$ cat src/rtl/if_fetch_unit_pkg.sv
// Shared types and constants for the instruction-fetch stage.
package if_fetch_unit_pkg;

    typedef enum logic [1:0] {
        S_BOOT = 2'd0,
        S_REQ  = 2'd1,
        S_HOLD = 2'd2,
        S_ERR  = 2'd3
    } fetch_state_e;

    localparam logic [31:0] DEFAULT_RESET_VECTOR = 32'h0000_0000;
    localparam int unsigned WORD_BYTES           = 4;

endpackage

$ cat src/rtl/if_fetch_unit_if.sv
// Fetch-stage bus: instruction-memory handshake plus the decode-side controls and results.
interface if_fetch_unit_if;

    logic        imem_req;
    logic [31:0] imem_addr;
    logic        imem_ack;
    logic [31:0] imem_rdata;

    logic        stall;
    logic        branch_taken;
    logic [31:0] branch_offset;
    logic        jump;
    logic [25:0] jump_index;

    logic [31:0] instr;
    logic [31:0] instr_pc4;
    logic [15:0] imm16;
    logic        instr_valid;
    logic        fetch_err;

    modport master (
        output imem_req, imem_addr, instr, instr_pc4, imm16, instr_valid, fetch_err,
        input  imem_ack, imem_rdata, stall, branch_taken, branch_offset, jump, jump_index
    );

    modport slave (
        input  imem_req, imem_addr, instr, instr_pc4, imm16, instr_valid, fetch_err,
        output imem_ack, imem_rdata, stall, branch_taken, branch_offset, jump, jump_index
    );

endinterface

$ cat src/rtl/if_fetch_unit_pc_target_gen.sv
// Redirect target for the held instruction; a jump takes precedence over a taken branch.
module pc_target_gen
    import if_fetch_unit_pkg::*;
(
    input  logic [31:0] instr_pc4,
    input  logic [31:0] branch_offset,
    input  logic [25:0] jump_index,
    input  logic        jump,
    input  logic        branch_taken,
    output logic [31:0] next_redirect_pc,
    output logic        redirect
);

    logic [31:0] jump_target;
    logic [31:0] branch_target;

    assign jump_target   = {instr_pc4[31:28], jump_index, 2'b00};
    // Offset is a word count; the sum wraps modulo 2^32.
    assign branch_target = instr_pc4 + (branch_offset << 2);

    assign redirect         = jump | branch_taken;
    assign next_redirect_pc = jump ? jump_target : branch_target;

endmodule

$ cat src/rtl/if_fetch_unit.sv
// Instruction-fetch stage: PC register, req/ack fetch with timeout, held instruction for decode.
module if_fetch_unit
    import if_fetch_unit_pkg::*;
#(
    parameter logic [31:0] RESET_VECTOR = DEFAULT_RESET_VECTOR,
    parameter int unsigned MAX_WAIT     = 16
) (
    input logic            clk,
    input logic            rst,
    if_fetch_unit_if.master bus
);

    localparam int unsigned           CNT_W    = (MAX_WAIT > 1) ? $clog2(MAX_WAIT) : 1;
    localparam logic [CNT_W-1:0]      CNT_LAST = CNT_W'(MAX_WAIT - 1);
    localparam logic [31:0]           WORD_INC = 32'(WORD_BYTES);

    fetch_state_e     state_q, state_d;
    logic [31:0]      pc_q, pc_d;
    logic [31:0]      instr_q, instr_d;
    logic [31:0]      pc4_q, pc4_d;
    logic [CNT_W-1:0] cnt_q, cnt_d;

    logic [31:0] redirect_pc;
    logic        redirect;

    pc_target_gen u_target (
        .instr_pc4       (pc4_q),
        .branch_offset   (bus.branch_offset),
        .jump_index      (bus.jump_index),
        .jump            (bus.jump),
        .branch_taken    (bus.branch_taken),
        .next_redirect_pc(redirect_pc),
        .redirect        (redirect)
    );

    always_comb begin
        state_d = state_q;
        pc_d    = pc_q;
        instr_d = instr_q;
        pc4_d   = pc4_q;
        cnt_d   = cnt_q;
        unique case (state_q)
            S_BOOT: state_d = S_REQ;
            S_REQ: begin
                if (bus.imem_ack) begin
                    instr_d = bus.imem_rdata;
                    pc4_d   = pc_q + WORD_INC;
                    pc_d    = pc_q + WORD_INC;
                    cnt_d   = '0;
                    state_d = S_HOLD;
                end else if (cnt_q == CNT_LAST) begin
                    state_d = S_ERR;
                end else begin
                    cnt_d = cnt_q + CNT_W'(1);
                end
            end
            S_HOLD: begin
                // A redirect counts as consumption even while decode stalls.
                if (redirect) begin
                    pc_d    = redirect_pc;
                    state_d = S_REQ;
                end else if (!bus.stall) begin
                    state_d = S_REQ;
                end
            end
            S_ERR: state_d = S_ERR;
            default: state_d = S_ERR;
        endcase
    end

    always_ff @(posedge clk or posedge rst) begin
        if (rst) begin
            state_q <= S_BOOT;
            pc_q    <= RESET_VECTOR;
            instr_q <= '0;
            pc4_q   <= '0;
            cnt_q   <= '0;
        end else begin
            state_q <= state_d;
            pc_q    <= pc_d;
            instr_q <= instr_d;
            pc4_q   <= pc4_d;
            cnt_q   <= cnt_d;
        end
    end

    // Request, valid and error decode straight from state so reset drops them immediately.
    assign bus.imem_req    = (state_q == S_REQ);
    assign bus.imem_addr   = pc_q;
    assign bus.instr       = instr_q;
    assign bus.instr_pc4   = pc4_q;
    assign bus.imm16       = instr_q[15:0];
    assign bus.instr_valid = (state_q == S_HOLD);
    assign bus.fetch_err   = (state_q == S_ERR);

endmodule

$ cat src/flat_wrapper.sv
// flat-port wrapper written by rule: the top's interface ports become plain ports
module if_fetch_unit_flat import if_fetch_unit_pkg::*;
#(
    parameter logic [31:0] RESET_VECTOR = DEFAULT_RESET_VECTOR,
    parameter int unsigned MAX_WAIT     = 16
)
  (clk, rst, bus_imem_req, bus_imem_addr, bus_instr, bus_instr_pc4, bus_imm16, bus_instr_valid, bus_fetch_err, bus_imem_ack, bus_imem_rdata, bus_stall, bus_branch_taken, bus_branch_offset, bus_jump, bus_jump_index);
  if_fetch_unit_if bus_i ();
  input logic clk;
  input logic rst;
  output wire logic [$bits(bus_i.imem_req)-1:0] bus_imem_req;
  output wire logic [$bits(bus_i.imem_addr)-1:0] bus_imem_addr;
  output wire logic [$bits(bus_i.instr)-1:0] bus_instr;
  output wire logic [$bits(bus_i.instr_pc4)-1:0] bus_instr_pc4;
  output wire logic [$bits(bus_i.imm16)-1:0] bus_imm16;
  output wire logic [$bits(bus_i.instr_valid)-1:0] bus_instr_valid;
  output wire logic [$bits(bus_i.fetch_err)-1:0] bus_fetch_err;
  input wire logic [$bits(bus_i.imem_ack)-1:0] bus_imem_ack;
  input wire logic [$bits(bus_i.imem_rdata)-1:0] bus_imem_rdata;
  input wire logic [$bits(bus_i.stall)-1:0] bus_stall;
  input wire logic [$bits(bus_i.branch_taken)-1:0] bus_branch_taken;
  input wire logic [$bits(bus_i.branch_offset)-1:0] bus_branch_offset;
  input wire logic [$bits(bus_i.jump)-1:0] bus_jump;
  input wire logic [$bits(bus_i.jump_index)-1:0] bus_jump_index;
  assign bus_imem_req = bus_i.imem_req;
  assign bus_imem_addr = bus_i.imem_addr;
  assign bus_instr = bus_i.instr;
  assign bus_instr_pc4 = bus_i.instr_pc4;
  assign bus_imm16 = bus_i.imm16;
  assign bus_instr_valid = bus_i.instr_valid;
  assign bus_fetch_err = bus_i.fetch_err;
  assign bus_i.imem_ack = bus_imem_ack;
  assign bus_i.imem_rdata = bus_imem_rdata;
  assign bus_i.stall = bus_stall;
  assign bus_i.branch_taken = bus_branch_taken;
  assign bus_i.branch_offset = bus_branch_offset;
  assign bus_i.jump = bus_jump;
  assign bus_i.jump_index = bus_jump_index;
  if_fetch_unit #(.RESET_VECTOR(RESET_VECTOR), .MAX_WAIT(MAX_WAIT)) u_core (.clk(clk), .rst(rst), .bus(bus_i));
endmodule
$ cat config.mk
export PLATFORM = asap7
export DESIGN_NAME = if_fetch_unit_flat
export DESIGN_NICKNAME = d
export VERILOG_FILES = /design/src/rtl/if_fetch_unit_pkg.sv /design/src/rtl/if_fetch_unit_if.sv /design/src/rtl/if_fetch_unit_pc_target_gen.sv /design/src/rtl/if_fetch_unit.sv /design/src/flat_wrapper.sv
export SDC_FILE = /design/constraint.sdc
export NUM_CORES = 1
export LEC_CHECK = 0
export ABC_AREA = 1
export ABC_CLOCK_PERIOD_IN_PS = 870
export BUFFER_PORTS_ARGS = -buffer_cell BUFx4_ASAP7_75t_R
export CORE_ASPECT_RATIO = 1.4
export CORE_UTILIZATION = 54
export CORNER = WC
export CTS_CLUSTER_SIZE = 28
export DETAILED_ROUTE_END_ITERATION = 7
export PLACE_DENSITY_LB_ADDON = 0.3
export SYNTH_ARGS = -nofsm -noshare
export SYNTH_HDL_FRONTEND = slang
export SYNTH_SLANG_ARGS = --single-unit
$ cat constraint.sdc
# times in ps, capacitances in fF
create_clock -name clk -period 870 [get_ports clk]
set_clock_uncertainty 5 [all_clocks]
set_input_delay 174 -clock clk [delete_from_list [all_inputs] [get_ports clk]]
set_output_delay 174 -clock clk [all_outputs]
set_load 2 [all_outputs]
==> results of run 1 <==
==> cell families after synthesis <==
group,after synthesis
compound gates,305
flops,102
fa+ha+maj,4
buf+inv,238
xor+xnor,68
simple gates,281
other cells,1
==> path summary, 6_finish.rpt <==
path | startpoint | endpoint | slack, ps | cells after the start
worst min-delay path | u_core.bus.imem_addr[14] | u_core.bus.imem_addr[14] | 80 | 1
worst max register to register | u_core.state_q[0] | u_core.bus.imem_addr[3] | 243 | 7
worst min register to register | u_core.bus.imem_addr[14] | u_core.bus.imem_addr[14] | 80 | 1
max in group asynchronous | rst | u_core.bus.instr_pc4[12] | 531 | 3
min in group asynchronous | rst | u_core.bus.instr[9] | 116 | 2
worst max-delay path | u_core.state_q[0] | bus_instr_valid | 97 | 4
==> cells in the final DEF, fill, tap and decap left out, types with 4 or more instances in the layout <==
| cell type | Yosys | layout |
|---|---|---|
| AOI22x1 | 15 | 15 |
| NOR2x1 | 98 | 98 |
| XNOR2x2 | 28 | 28 |
| BUFx4 | 0 | 217 |
| BUFx2 | 48 | 4 |
| DFFASRHQNx1 | 102 | 102 |
| XNOR2x1 | 4 | 4 |
| NAND2x2 | 5 | 5 |
| OA21x2 | 34 | 34 |
| INVx2 | 14 | 15 |
| AO21x1 | 100 | 100 |
| AND2x2 | 42 | 42 |
| AND3x1 | 47 | 47 |
| OAI21x1 | 84 | 84 |
| TIEHIx1 | 1 | 102 |
| INVx4 | 0 | 5 |
| NAND2x1 | 69 | 69 |
| INVx3 | 3 | 6 |
| INVx1 | 170 | 166 |
| XOR2x2 | 35 | 35 |
| AOI21x1 | 64 | 64 |
==> critical path, delay by kind of cell, from the launching register on <==
family                 cells  cell delay, ps
and+or+nand+nor            1             120
DFF                        1             117
buffers and inverters      3             230
==> final cells by class <==
class / count / area (sq um) / share of cell area [%]
Sequential cell: 102 / 38.67 / 25.82
Tap cell: 130 / 3.791 / 2.532
Timing Repair Buffer: 216 / 21.90 / 14.63
Multi-Input combinational cell: 658 / 70.84 / 47.31
Tie cell: 102 / 4.461 / 2.980
Clock buffer: 9 / 0.9185 / 0.6134
Clock inverter: 6 / 0.5686 / 0.3797
Inverter: 187 / 8.588 / 5.735
==> state kept, by name (all words and copies together), names as in the netlist <==
register	count
u_core.bus.imem_addr	32
u_core.bus.instr	32
u_core.bus.instr_pc4	32
u_core.cnt_q	4
u_core.state_q	2
==> where the power goes <==
part           internal [mW]  switching, mW
combinational          0.272          0.303
sequential             0.177         0.0449
clock                 0.0179         0.0395
==> layer usage <==
layer | vias to the layer above | part of all wire [%]
M1 | 3595 | -
M2 | 5164 | 31
M3 | 548 | 54
M4 | 127 | 11
M5 | 0 | 4.0
M6 | 0 | 0
M7 | - | 0
==> summary.md, run 1 <==
| Metric | Value |
|---|---|
| Outcome | `completed` |
| Slowest cell delay on critical path | `120 ps` |
| Die area | `290.9 sq um` |
| Count of distinct cell types in the synthesized netlist | `40` |
| Static leakage power | `1616 nW` |
| Count of fill cells added during filler insertion | `1211` |
| M4 GRT Util | `4.067%` |
| Hold WS | `79.61 ps` |
| Number of input and output port buffers inserted | `208` |
| Iteration-0 DRC count of the detailed router | `221` |
| Pwr Total | `0.8562 mW` |
| Share of the core filled with cells in the final layout | `67.52%` |
| Final Cycle Share | `88.82%` |
| Category of the worst setup path launch point | `flip-flop` |
| TritonCTS clock tree | `done` |
| Transition time of the tightest slew-check pin | `257.4 ps` |
| Final routed wire length divided by cell count | `2.027 microns` |
| Highest attainable clock frequency | `1294 MHz` |
| Part of the Yosys area used for sequential elements | `31.69%` |
| Worst ir drop on vdd | `0.001468 V` |
| Avg Inst Size Synth | `0.1221 sq um` |
| Largest net degree at the start of global routing | `60` |
| Combinational family with the most area after synthesis | `compound AO/OA/AOI/OAI gates` |
| Summed instance area of the synthesized netlist | `122.0 sq um` |
| Commonest cells post-synth | `170 x INVx1, 102 x DFFASRHQNx1, 100 x AO21x1, 98 x NOR2x1, 84 x OAI21x1` |
| Cell with the largest stage delay on the worst path | `NOR2x1` |
| Cell taking the most area after synthesis | `DFFASRHQNx1` |
| Fin area | `149.7 sq um` |
| Detailed Place HPWL | `2.285 mm` |
| Fraction of registers with async set/reset | `100.0%` |
| Wire length of the first global-routing pass | `4.529 mm` |
| Net count, final | `1373` |
| Most repeated cell in the gate-level netlist after synthesis | `INVx1` |
| Critical path cell sequence | `INVx1, NOR2x1, BUFx3, BUFx4` |
| M2 Usage GRT | `23.99%` |
| Synth-to-Final Area Change | `22.72%` |
| Number of non-filler instances in the completed layout | `1410` |
| Sum Neg Setup Slack | `0 ps` |
| Die Width | `14.70 microns` |
| Adder and majority gate portion of the synthesized area | `0.4899%` |
| Vias in the first global route | `9214` |
| Diodes inserted | `0` |
| Area share of the largest cell type after synthesis | `31.69%` |
| Yosys warning count | `1` |
| Number of endpoints failing setup at the final stage | `0` |
| Final count of hold timing violations | `0` |
| Antenna Nets Post-Route | `0` |
| Minimum clock period | `772.8 ps` |
| Core region area | `221.8 sq um` |
| Remaining routing DRC violations | `0` |
| Main synth FF type | `DFFASRHQNx1` |
| Data required time at the worst endpoint | `691 ps` |
| Layout cell share with drive strength beyond 1 | `32.58%` |
| M3 capacity usage during global routing | `28.01%` |
| Avg Vias per Cell | `6.691` |
| Reported max-cap violation count | `0` |
| Highest net fanout along the worst path | `28` |
| Initial DRT Pass Iterations | `4` |
| Vias after detailed routing | `9434` |
| Endpoint arrival time on the critical path | `594 ps` |
| Clock tree buffer depth | `2` |
| Total routed wire length on the M2 layer | `875 microns` |
| Routability Congestion | `0.5692` |
| Setup crit end kind | `output pin` |
| FF+latch count, synth | `102` |
| Parity-gate share of the synthesized area counting xor and xnor cells | `8.997%` |
| Setup WS post-layout | `97.22 ps` |
| # clock sinks | `102` |
| Count of hold buffers inserted by post-cts repair | `0` |
| Starting Density | `55.02%` |
| Setup CP Type | `reg2out` |
| Simple-gate share of the synthesized area | `21.72%` |
| Number of I/O pins | `211` |
| Worst min-delay path class | `reg2reg` |
| Synth area leaders | `DFFASRHQNx1 32%, OAI21x1 8.0%, AO21x1 7.2%` |
| Placement row count | `65` |
| Sum of overflow across all layers after global routing | `0` |
| Minimum setup slack after placement | `221.7 ps` |
| Number of buffers added for setup after CTS | `0` |
| Cell Count Post-Placement | `1395` |
| CTS clock-pin slew for the worst setup and hold paths | `49 ps` |
| Compound-Gate Fraction of Synth Area | `26.85%` |
| Total CTS buffers | `9` |
| Detailed-routed wire length on M3 | `1.555 mm` |
| Power Dens Cells | `5718 nW/um^2` |
| Number of resized instances in the post-cts repair step | `0` |
| Placed cell area | `148.2 sq um` |
| Cell at the root of the clock tree | `BUFx4` |
| Clock latency reported for the late side of the worst-skew pair | `101 ps` |
| WL final | `2.858 mm` |
| Number of instances in the synthesized netlist | `999` |
| M4 wire len | `311 microns` |
| RSZ-0062 raised after global routing | `false` |
| Total routing resource utilization after global routing | `12.28%` |
| Number of pins with negative max-slew slack in the final report | `0` |
| Max-slew headroom | `19.56%` |
| GRT Max-Usage Layer | `M3` |
| H-Tree Depth | `3` |
| Chip Height | `19.79 microns` |
No activity file was read; power rests on OpenSTA's default activity.
==> run 2: changes to the inputs <==
--- a/config.mk
+++ b/config.mk
@@ -9,7 +9,7 @@
 export ABC_CLOCK_PERIOD_IN_PS = 870
 export BUFFER_PORTS_ARGS = -buffer_cell BUFx4_ASAP7_75t_R
 export CORE_ASPECT_RATIO = 1.4
-export CORE_UTILIZATION = 54
+export CORE_UTILIZATION = 50
 export CORNER = WC
 export CTS_CLUSTER_SIZE = 28
 export DETAILED_ROUTE_END_ITERATION = 7
==> run 2 against run 1 <==
  * Worst hold slack better by 1.9 ps
  * Critical path type unchanged
  * Sequential cell count unchanged
  * Largest cell class unchanged
  * Final area up 0.59%
  * Total power grew 1.0%
  * Clock power up 15%
  * Via count is 0.70% lower
==> summary.md, run 2 (synthesis gave the netlist of run 1 again) <==
| Metric | Value |
|---|---|
| Minimum clock period | `642.7 ps (was 772.8 ps)` |
| Clock tree buffer depth | `2 (unchanged)` |
| Avg Vias per Cell | `6.602 (was 6.691)` |
| Synth-to-Final Area Change | `23.44% (was 22.72%)` |
| FF-to-FF Start | `u_core.state_q[0] (unchanged)` |
| Highest net fanout along the worst path | `20 (was 28)` |
| Final routed wire length divided by cell count | `2.048 microns (was 2.027 microns)` |
| Vias after detailed routing | `9368 (was 9434)` |
| Core region area | `241.9 sq um (was 221.8 sq um)` |
| Vias in the first global route | `9026 (was 9214)` |
| Power Dens Cells | `5743 nW/um^2 (was 5718 nW/um^2)` |
| Largest net degree at the start of global routing | `60 (unchanged)` |
| CTS clock-pin slew for the worst setup and hold paths | `50 ps (was 49 ps)` |
| Category of the worst setup path launch point | `flip-flop (unchanged)` |
| Cell Count Post-Placement | `1403 (was 1395)` |
| Routability Congestion | `0.5735 (was 0.5692)` |
| Die area | `311.4 sq um (was 290.9 sq um)` |
| Number of pins with negative max-slew slack in the final report | `0 (unchanged)` |
| Sum Neg Setup Slack | `0 ps (unchanged)` |
| Reg-to-reg critical path endpoint | `u_core.bus.imem_addr[3] (unchanged)` |
| Highest attainable clock frequency | `1556 MHz (was 1294 MHz)` |
| Static leakage power | `1627 nW (was 1616 nW)` |
| Setup crit end kind | `output pin (unchanged)` |
| Number of input and output port buffers inserted | `208 (unchanged)` |
| WL final | `2.906 mm (was 2.858 mm)` |
| Detailed-routed wire length on M3 | `1.538 mm (was 1.555 mm)` |
| Remaining routing DRC violations | `0 (unchanged)` |
| Diodes inserted | `0 (unchanged)` |
| Final Cycle Share | `73.87% (was 88.82%)` |
| Minimum setup slack after placement | `228.7 ps (was 221.7 ps)` |
| M4 wire len | `301 microns (was 311 microns)` |
| Capture endpoint of the worst hold path | `u_core.bus.imem_addr[14] (unchanged)` |
| TritonCTS clock tree | `done (unchanged)` |
| Number of stages on the worst hold path | `1 (unchanged)` |
| Worst min-delay path class | `reg2reg (unchanged)` |
| Placement row count | `68 (was 65)` |
| Chip Height | `20.48 microns (was 19.79 microns)` |
| Endpoint arrival time on the critical path | `464 ps (was 594 ps)` |
| Initial DRT Pass Iterations | `4 (unchanged)` |
| Setup CP Type | `reg2out (unchanged)` |
| Detailed Place HPWL | `2.345 mm (was 2.285 mm)` |
| Cell at the root of the clock tree | `BUFx4 (unchanged)` |
| Total routing resource utilization after global routing | `11.62% (was 12.28%)` |
| Iteration-0 DRC count of the detailed router | `174 (was 221)` |
| Origin of the worst min-delay path | `u_core.bus.imem_addr[14] (unchanged)` |
| Share of the core filled with cells in the final layout | `62.26% (was 67.52%)` |
| Antenna Nets Post-Route | `0 (unchanged)` |
| Number of I/O pins | `211 (unchanged)` |
| Number of endpoints failing setup at the final stage | `0 (unchanged)` |
| Total CTS buffers | `9 (unchanged)` |
| Number of buffers added for setup after CTS | `0 (unchanged)` |
| Layout cell share with drive strength beyond 1 | `32.74% (was 32.58%)` |
| Pwr Total | `0.8650 mW (was 0.8562 mW)` |
| # clock sinks | `102 (unchanged)` |
| Reported max-cap violation count | `0 (unchanged)` |
| Starting Density | `50.44% (was 55.02%)` |
| Final count of hold timing violations | `0 (unchanged)` |
| Count of hold buffers inserted by post-cts repair | `0 (unchanged)` |
| Number of resized instances in the post-cts repair step | `0 (unchanged)` |
| Clock latency reported for the late side of the worst-skew pair | `103 ps (was 101 ps)` |
| Die Width | `15.20 microns (was 14.70 microns)` |
| Max-slew headroom | `17.34% (was 19.56%)` |
| Worst ir drop on vdd | `0.001396 V (was 0.001468 V)` |
| Most common cell after layout, fill and taps aside | `BUFx4 (unchanged)` |
| Depth of the most critical reg-to-reg path | `7 (unchanged)` |
| Transition time of the tightest slew-check pin | `264.5 ps (was 257.4 ps)` |
| Data required time at the worst endpoint | `691 ps (about the same)` |
| Register Area | `38.67 sq um (unchanged)` |
| Total routed wire length on the M2 layer | `932 microns (was 875 microns)` |
| Outcome | `completed (unchanged)` |
| Sum of overflow across all layers after global routing | `0 (unchanged)` |
| Flop-to-flop setup slack | `240 ps (was 243 ps)` |
| Count of fill cells added during filler insertion | `1359 (was 1211)` |
| Setup WS post-layout | `227.3 ps (was 97.22 ps)` |
| Number of non-filler instances in the completed layout | `1419 (was 1410)` |
| Footprint of the multi-input gates | `70.84 sq um (unchanged)` |
| Net count, final | `1375 (was 1373)` |
| H-Tree Depth | `3 (unchanged)` |
| Wire length of the first global-routing pass | `4.541 mm (was 4.529 mm)` |
| Commonest cells after routing, fill and taps aside | `217 x BUFx4, 166 x INVx1, 102 x DFFASRHQNx1, 102 x TIEHIx1, 100 x AO21x1 (unchanged)` |
| RSZ-0062 raised after global routing | `false (unchanged)` |
-- run 2: changes by cell type in the layout (fill, tap and decap cells not counted) --
cell,before,now
BUFx10,0,1
BUFx2,4,7
BUFx3,3,2
CKINVDCx5p33,0,1
INVx3,6,4
INVx4,5,2
INVx5,0,2
INVx6,0,1
INVx8,1,2
-- run 2: report_power, final --
group	total (mW)	internal [mW]	switching, mW
clock	0.0659	0.0231	0.0428
sequential	0.221	0.177	0.0443
combinational	0.578	0.272	0.304
total	0.865	0.472	0.391
-- run 2: cell type report --
cell class | count | area share, %
repair buffers | 218 | 14.63
clock inverters | 6 | 0.6195
flip-flops and latches | 102 | 25.67
multi-input cells | 658 | 47.03
clock buffers | 10 | 0.7453
tie cells | 102 | 2.962
inverters | 187 | 5.711
well taps | 136 | 2.633
-- run 2: critical path, cell delays in order, from the launching register on --
cell,delay (ps)
DFFASRHQNx1,116
INVx1,31
NOR2x1,119
BUFx4,91
-- run 2: how the worst max path moves through the flow --
stage	end	cells past startpoint	from	slack [ps]
after floorplan	u_core.bus.imem_addr[0]	1	rst	212
after global placement	u_core.bus.imem_addr[22]	13	bus_branch_offset[0]	228
after detailed placement	u_core.bus.imem_addr[28]	14	bus_branch_offset[0]	229
after CTS	bus_instr_valid	3	u_core.state_q[0]	222
after global routing	bus_instr_valid	3	u_core.state_q[0]	203
final	bus_instr_valid	3	u_core.state_q[0]	227
-- run 2: metal layers --
layer,part of all wire [%],global-route usage (%),vias up
M1,-,-,3600
M2,32,22.82,5079
M3,53,25.90,548
M4,10,4.049,141
M5,4.6,3.578,0
M6,0,0,0
M7,0,0,-
-- run 2: per-stage QoR --
step                      area (sq um)  hold slack [ps]
final                            150.6            81.49
after global placement           148.6            78.90
after detailed placement         148.6            79.29
after floorplan                  126.4            75.32
after global routing             150.6            83.76
after CTS                        150.6            80.06
==> run 3: changes to the inputs <==
--- a/config.mk
+++ b/config.mk
@@ -6,7 +6,7 @@
 export NUM_CORES = 1
 export LEC_CHECK = 0
 export ABC_AREA = 1
-export ABC_CLOCK_PERIOD_IN_PS = 870
+export ABC_CLOCK_PERIOD_IN_PS = 570
 export BUFFER_PORTS_ARGS = -buffer_cell BUFx4_ASAP7_75t_R
 export CORE_ASPECT_RATIO = 1.4
 export CORE_UTILIZATION = 50
==> constraint.sdc (replaced) <==
# times in ps, capacitances in fF
create_clock -name clk -period 570 [get_ports clk]
set_clock_uncertainty 5 [all_clocks]
set_input_delay 114 -clock clk [delete_from_list [all_inputs] [get_ports clk]]
set_output_delay 114 -clock clk [all_outputs]
set_load 2 [all_outputs]
==> run 3 against run 2 <==
  * First-iteration DRC count rose by 4.6%
  * Highest routed layer unchanged
  * Sequential share of layout area decreased by 0.19 points
  * Die area unchanged
  * Final area increased by 0.74%
  * Clock-buffer cell count is 1 higher
  * Final cell count grew 0.70%
  * Critical endpoint unchanged
  * Worst setup slack worse by 200 ps
  * Largest cell class unchanged
  * Sequential power grew 53%
  * Worst hold slack got worse by 36 ps
==> summary.md, run 3 (synthesis gave the netlist of run 1 again) <==
| Metric | Value |
|---|---|
| Outcome | `completed (unchanged)` |
| Starting Density | `50.44% (unchanged)` |
| Highest attainable clock frequency | `1853 MHz` |
| WL final | `2.937 mm (was 2.906 mm)` |
| Clock tree buffer depth | `2 (unchanged)` |
| Diodes inserted | `0 (unchanged)` |
| Crit path max-delay family | `buffers and inverters (unchanged)` |
| Placed cell area | `149.6 sq um (was 148.6 sq um)` |
| Pwr Total | `1.318 mW (was 0.8650 mW)` |
| RSZ-0062 raised after global routing | `false (unchanged)` |
| Setup crit end kind | `output pin (unchanged)` |
| Die Width | `15.20 microns (unchanged)` |
| Flop-to-flop setup slack | `38 ps (was 240 ps)` |
| Chip Height | `20.48 microns (unchanged)` |
| Wire length of the first global-routing pass | `4.550 mm (was 4.541 mm)` |
| Minimum clock period | `539.8 ps` |
| Power Dens Cells | `8689 nW/um^2 (was 5743 nW/um^2)` |
| Most common cell after layout, fill and taps aside | `BUFx4 (unchanged)` |
| FF-to-FF Start | `u_core.bus.instr_pc4[2] (was u_core.state_q[0])` |
| Number of resized instances in the post-cts repair step | `0 (unchanged)` |
| Category of the worst setup path launch point | `flip-flop (unchanged)` |
| Worst min-delay path class | `in2async (was reg2reg)` |
| Vias in the first global route | `8986 (was 9026)` |
| Hold WS | `45.17 ps (was 81.49 ps)` |
| Clock latency reported for the late side of the worst-skew pair | `102 ps (was 103 ps)` |
| Data required time at the worst endpoint | `451 ps (was 691 ps)` |
| Avg Vias per Cell | `6.591 (was 6.602)` |
| Final Cycle Share | `94.69%` |
| Sum Neg Setup Slack | `0 ps (unchanged)` |
| Max-slew headroom | `32.83% (was 17.34%)` |
| Total routing resource utilization after global routing | `11.71% (was 11.62%)` |
| Antenna Nets Post-Route | `0 (unchanged)` |
| Cell Count Post-Placement | `1413 (was 1403)` |
| Worst ir drop on vdd | `0.002205 V (was 0.001396 V)` |
| Fin area | `151.7 sq um (was 150.6 sq um)` |
| End of the critical path | `bus_instr_valid (unchanged)` |
| Number of I/O pins | `211 (unchanged)` |
| Net count, final | `1385 (was 1375)` |
| Placement row count | `68 (unchanged)` |
| Count of fill cells added during filler insertion | `1333 (was 1359)` |
| Number of input and output port buffers inserted | `208 (unchanged)` |
| Transition time of the tightest slew-check pin | `215.0 ps (was 264.5 ps)` |
| CTS clock-pin slew for the worst setup and hold paths | `48 ps (was 50 ps)` |
| Vias after detailed routing | `9419 (was 9368)` |
| Number of pins with negative max-slew slack in the final report | `0 (unchanged)` |
| Number of buffers added for setup after CTS | `0 (unchanged)` |
| Core region area | `241.9 sq um (unchanged)` |
| Setup CP Type | `reg2out (unchanged)` |
| Cell with the largest stage delay on the worst path | `DFFASRHQNx1 (was NOR2x1)` |
| Critical path cell sequence | `INVx1, NOR2x1, BUFx5, BUFx4 (was INVx1, NOR2x1, BUFx4)` |
| Detailed Place HPWL | `2.396 mm (was 2.345 mm)` |
| Reported max-cap violation count | `0 (unchanged)` |
| Die area | `311.4 sq um (unchanged)` |
| Initial DRT Pass Iterations | `4 (unchanged)` |
| Endpoint arrival time on the critical path | `421 ps (was 464 ps)` |
| Critical path buffer and inverter count | `3 (was 2)` |
| Reg-to-reg critical path endpoint | `u_core.bus.imem_addr[12] (was u_core.bus.imem_addr[3])` |
| Routability Congestion | `0.5769 (was 0.5735)` |
| Static leakage power | `1647 nW (was 1627 nW)` |
| Cell at the root of the clock tree | `BUFx4 (unchanged)` |
| Sum of overflow across all layers after global routing | `0 (unchanged)` |
| Final count of hold timing violations | `0 (unchanged)` |
| Largest net degree at the start of global routing | `53 (was 60)` |
| Commonest cells after routing, fill and taps aside | `217 x BUFx4, 166 x INVx1, 102 x DFFASRHQNx1, 102 x TIEHIx1, 100 x AO21x1 (unchanged)` |
| Highest net fanout along the worst path | `22 (was 20)` |
| Number of endpoints failing setup at the final stage | `0 (unchanged)` |
| TritonCTS clock tree | `done (unchanged)` |
| Slowest cell delay on critical path | `121 ps (was 119 ps)` |
| H-Tree Depth | `3 (unchanged)` |
| # clock sinks | `102 (unchanged)` |
| Remaining routing DRC violations | `0 (unchanged)` |
| Layout cell share with drive strength beyond 1 | `33.26% (was 32.74%)` |
| Iteration-0 DRC count of the detailed router | `182 (was 174)` |
| Launch point of the worst path | `u_core.state_q[0] (unchanged)` |
| Synth-to-Final Area Change | `24.35% (was 23.44%)` |
| Final routed wire length divided by cell count | `2.055 microns (was 2.048 microns)` |
| Count of cell instances traversed by the critical path | `4 (was 3)` |
| Depth of the most critical reg-to-reg path | `12 (was 7)` |
| Total CTS buffers | `9 (unchanged)` |
| Number of non-filler instances in the completed layout | `1429 (was 1419)` |
| Count of hold buffers inserted by post-cts repair | `0 (unchanged)` |
-- run 3: cell count changes in the layout (fill, tap and decap cells not counted), sizes merged --
| cell | previous run | this run |
|---|---|---|
| CKINVDC | 1 | 2 |
| BUF | 228 | 239 |
| INV | 192 | 190 |
-- run 3: worst min-delay path by stage --
stage | start | endpoint | slack [ps] | depth (start not counted)
2_1_floorplan | u_core.bus.imem_addr[14] | u_core.bus.imem_addr[14] | 75 | 1
3_3_place_gp | u_core.bus.imem_addr[14] | u_core.bus.imem_addr[14] | 78 | 1
3_5_place_dp | u_core.bus.imem_addr[14] | u_core.bus.imem_addr[14] | 80 | 1
4_1_cts | rst | u_core.bus.instr_pc4[27] | 47 | 2
5_1_grt | rst | u_core.bus.instr_pc4[27] | 42 | 2
6_report | rst | u_core.bus.instr_pc4[27] | 45 | 2
-- run 3: cell type report --
class / count / area, sq um / share of cell area [%]
sequential: 102 / 38.67 / 25.48
tap: 136 / 3.966 / 2.614
tie: 102 / 4.461 / 2.940
timing repair buffer: 228 / 23.04 / 15.18
multi-input combinational: 658 / 70.84 / 46.69
clock inverter: 5 / 0.9040 / 0.5958
clock buffer: 11 / 1.268 / 0.8360
inverter: 187 / 8.588 / 5.660
-- run 3: stage by stage --
| stage | util (%) | worst slack (ps) |
|---|---|---|
| final | 62.72 | 30.24 |
| after global routing | 62.72 | 14.62 |
| after CTS | 62.72 | 31.10 |
| after detailed placement | 61.82 | 14.64 |
| after global placement | 61.82 | 16.22 |
| after floorplan | - | 62.74 |
-- run 3: worst register-to-register path, stage delays in order, from the launching register on --
cell and delay [ps]:
DFFASRHQNx1 102, INVx2 28, NAND2x1 20, INVx1 27, FAx1 36, INVx1 24
NAND2x1 18, AOI21x1 37, AOI21x1 37, OAI21x1 45, XNOR2x2 64, AO21x1 34
AOI22x1 22
-- run 3: power by group --
part	switching [mW]	internal, mW
logic	0.464	0.418
registers	0.0681	0.270
clock network	0.0608	0.0361
total	0.593	0.724
-- run 3: metal layers --
| layer | routed length, microns | part of all wire (%) | vias to the layer above | track usage (%) |
|---|---|---|---|---|
| M7 | 0 | 0 | - | 0 |
| M6 | 0 | 0 | 0 | 0 |
| M5 | 121 | 4.1 | 0 | 3.236 |
| M4 | 301 | 10 | 128 | 3.781 |
| M3 | 1563 | 53 | 545 | 26.22 |
| M2 | 950 | 32 | 5126 | 23.50 |
| M1 | - | - | 3620 | - |
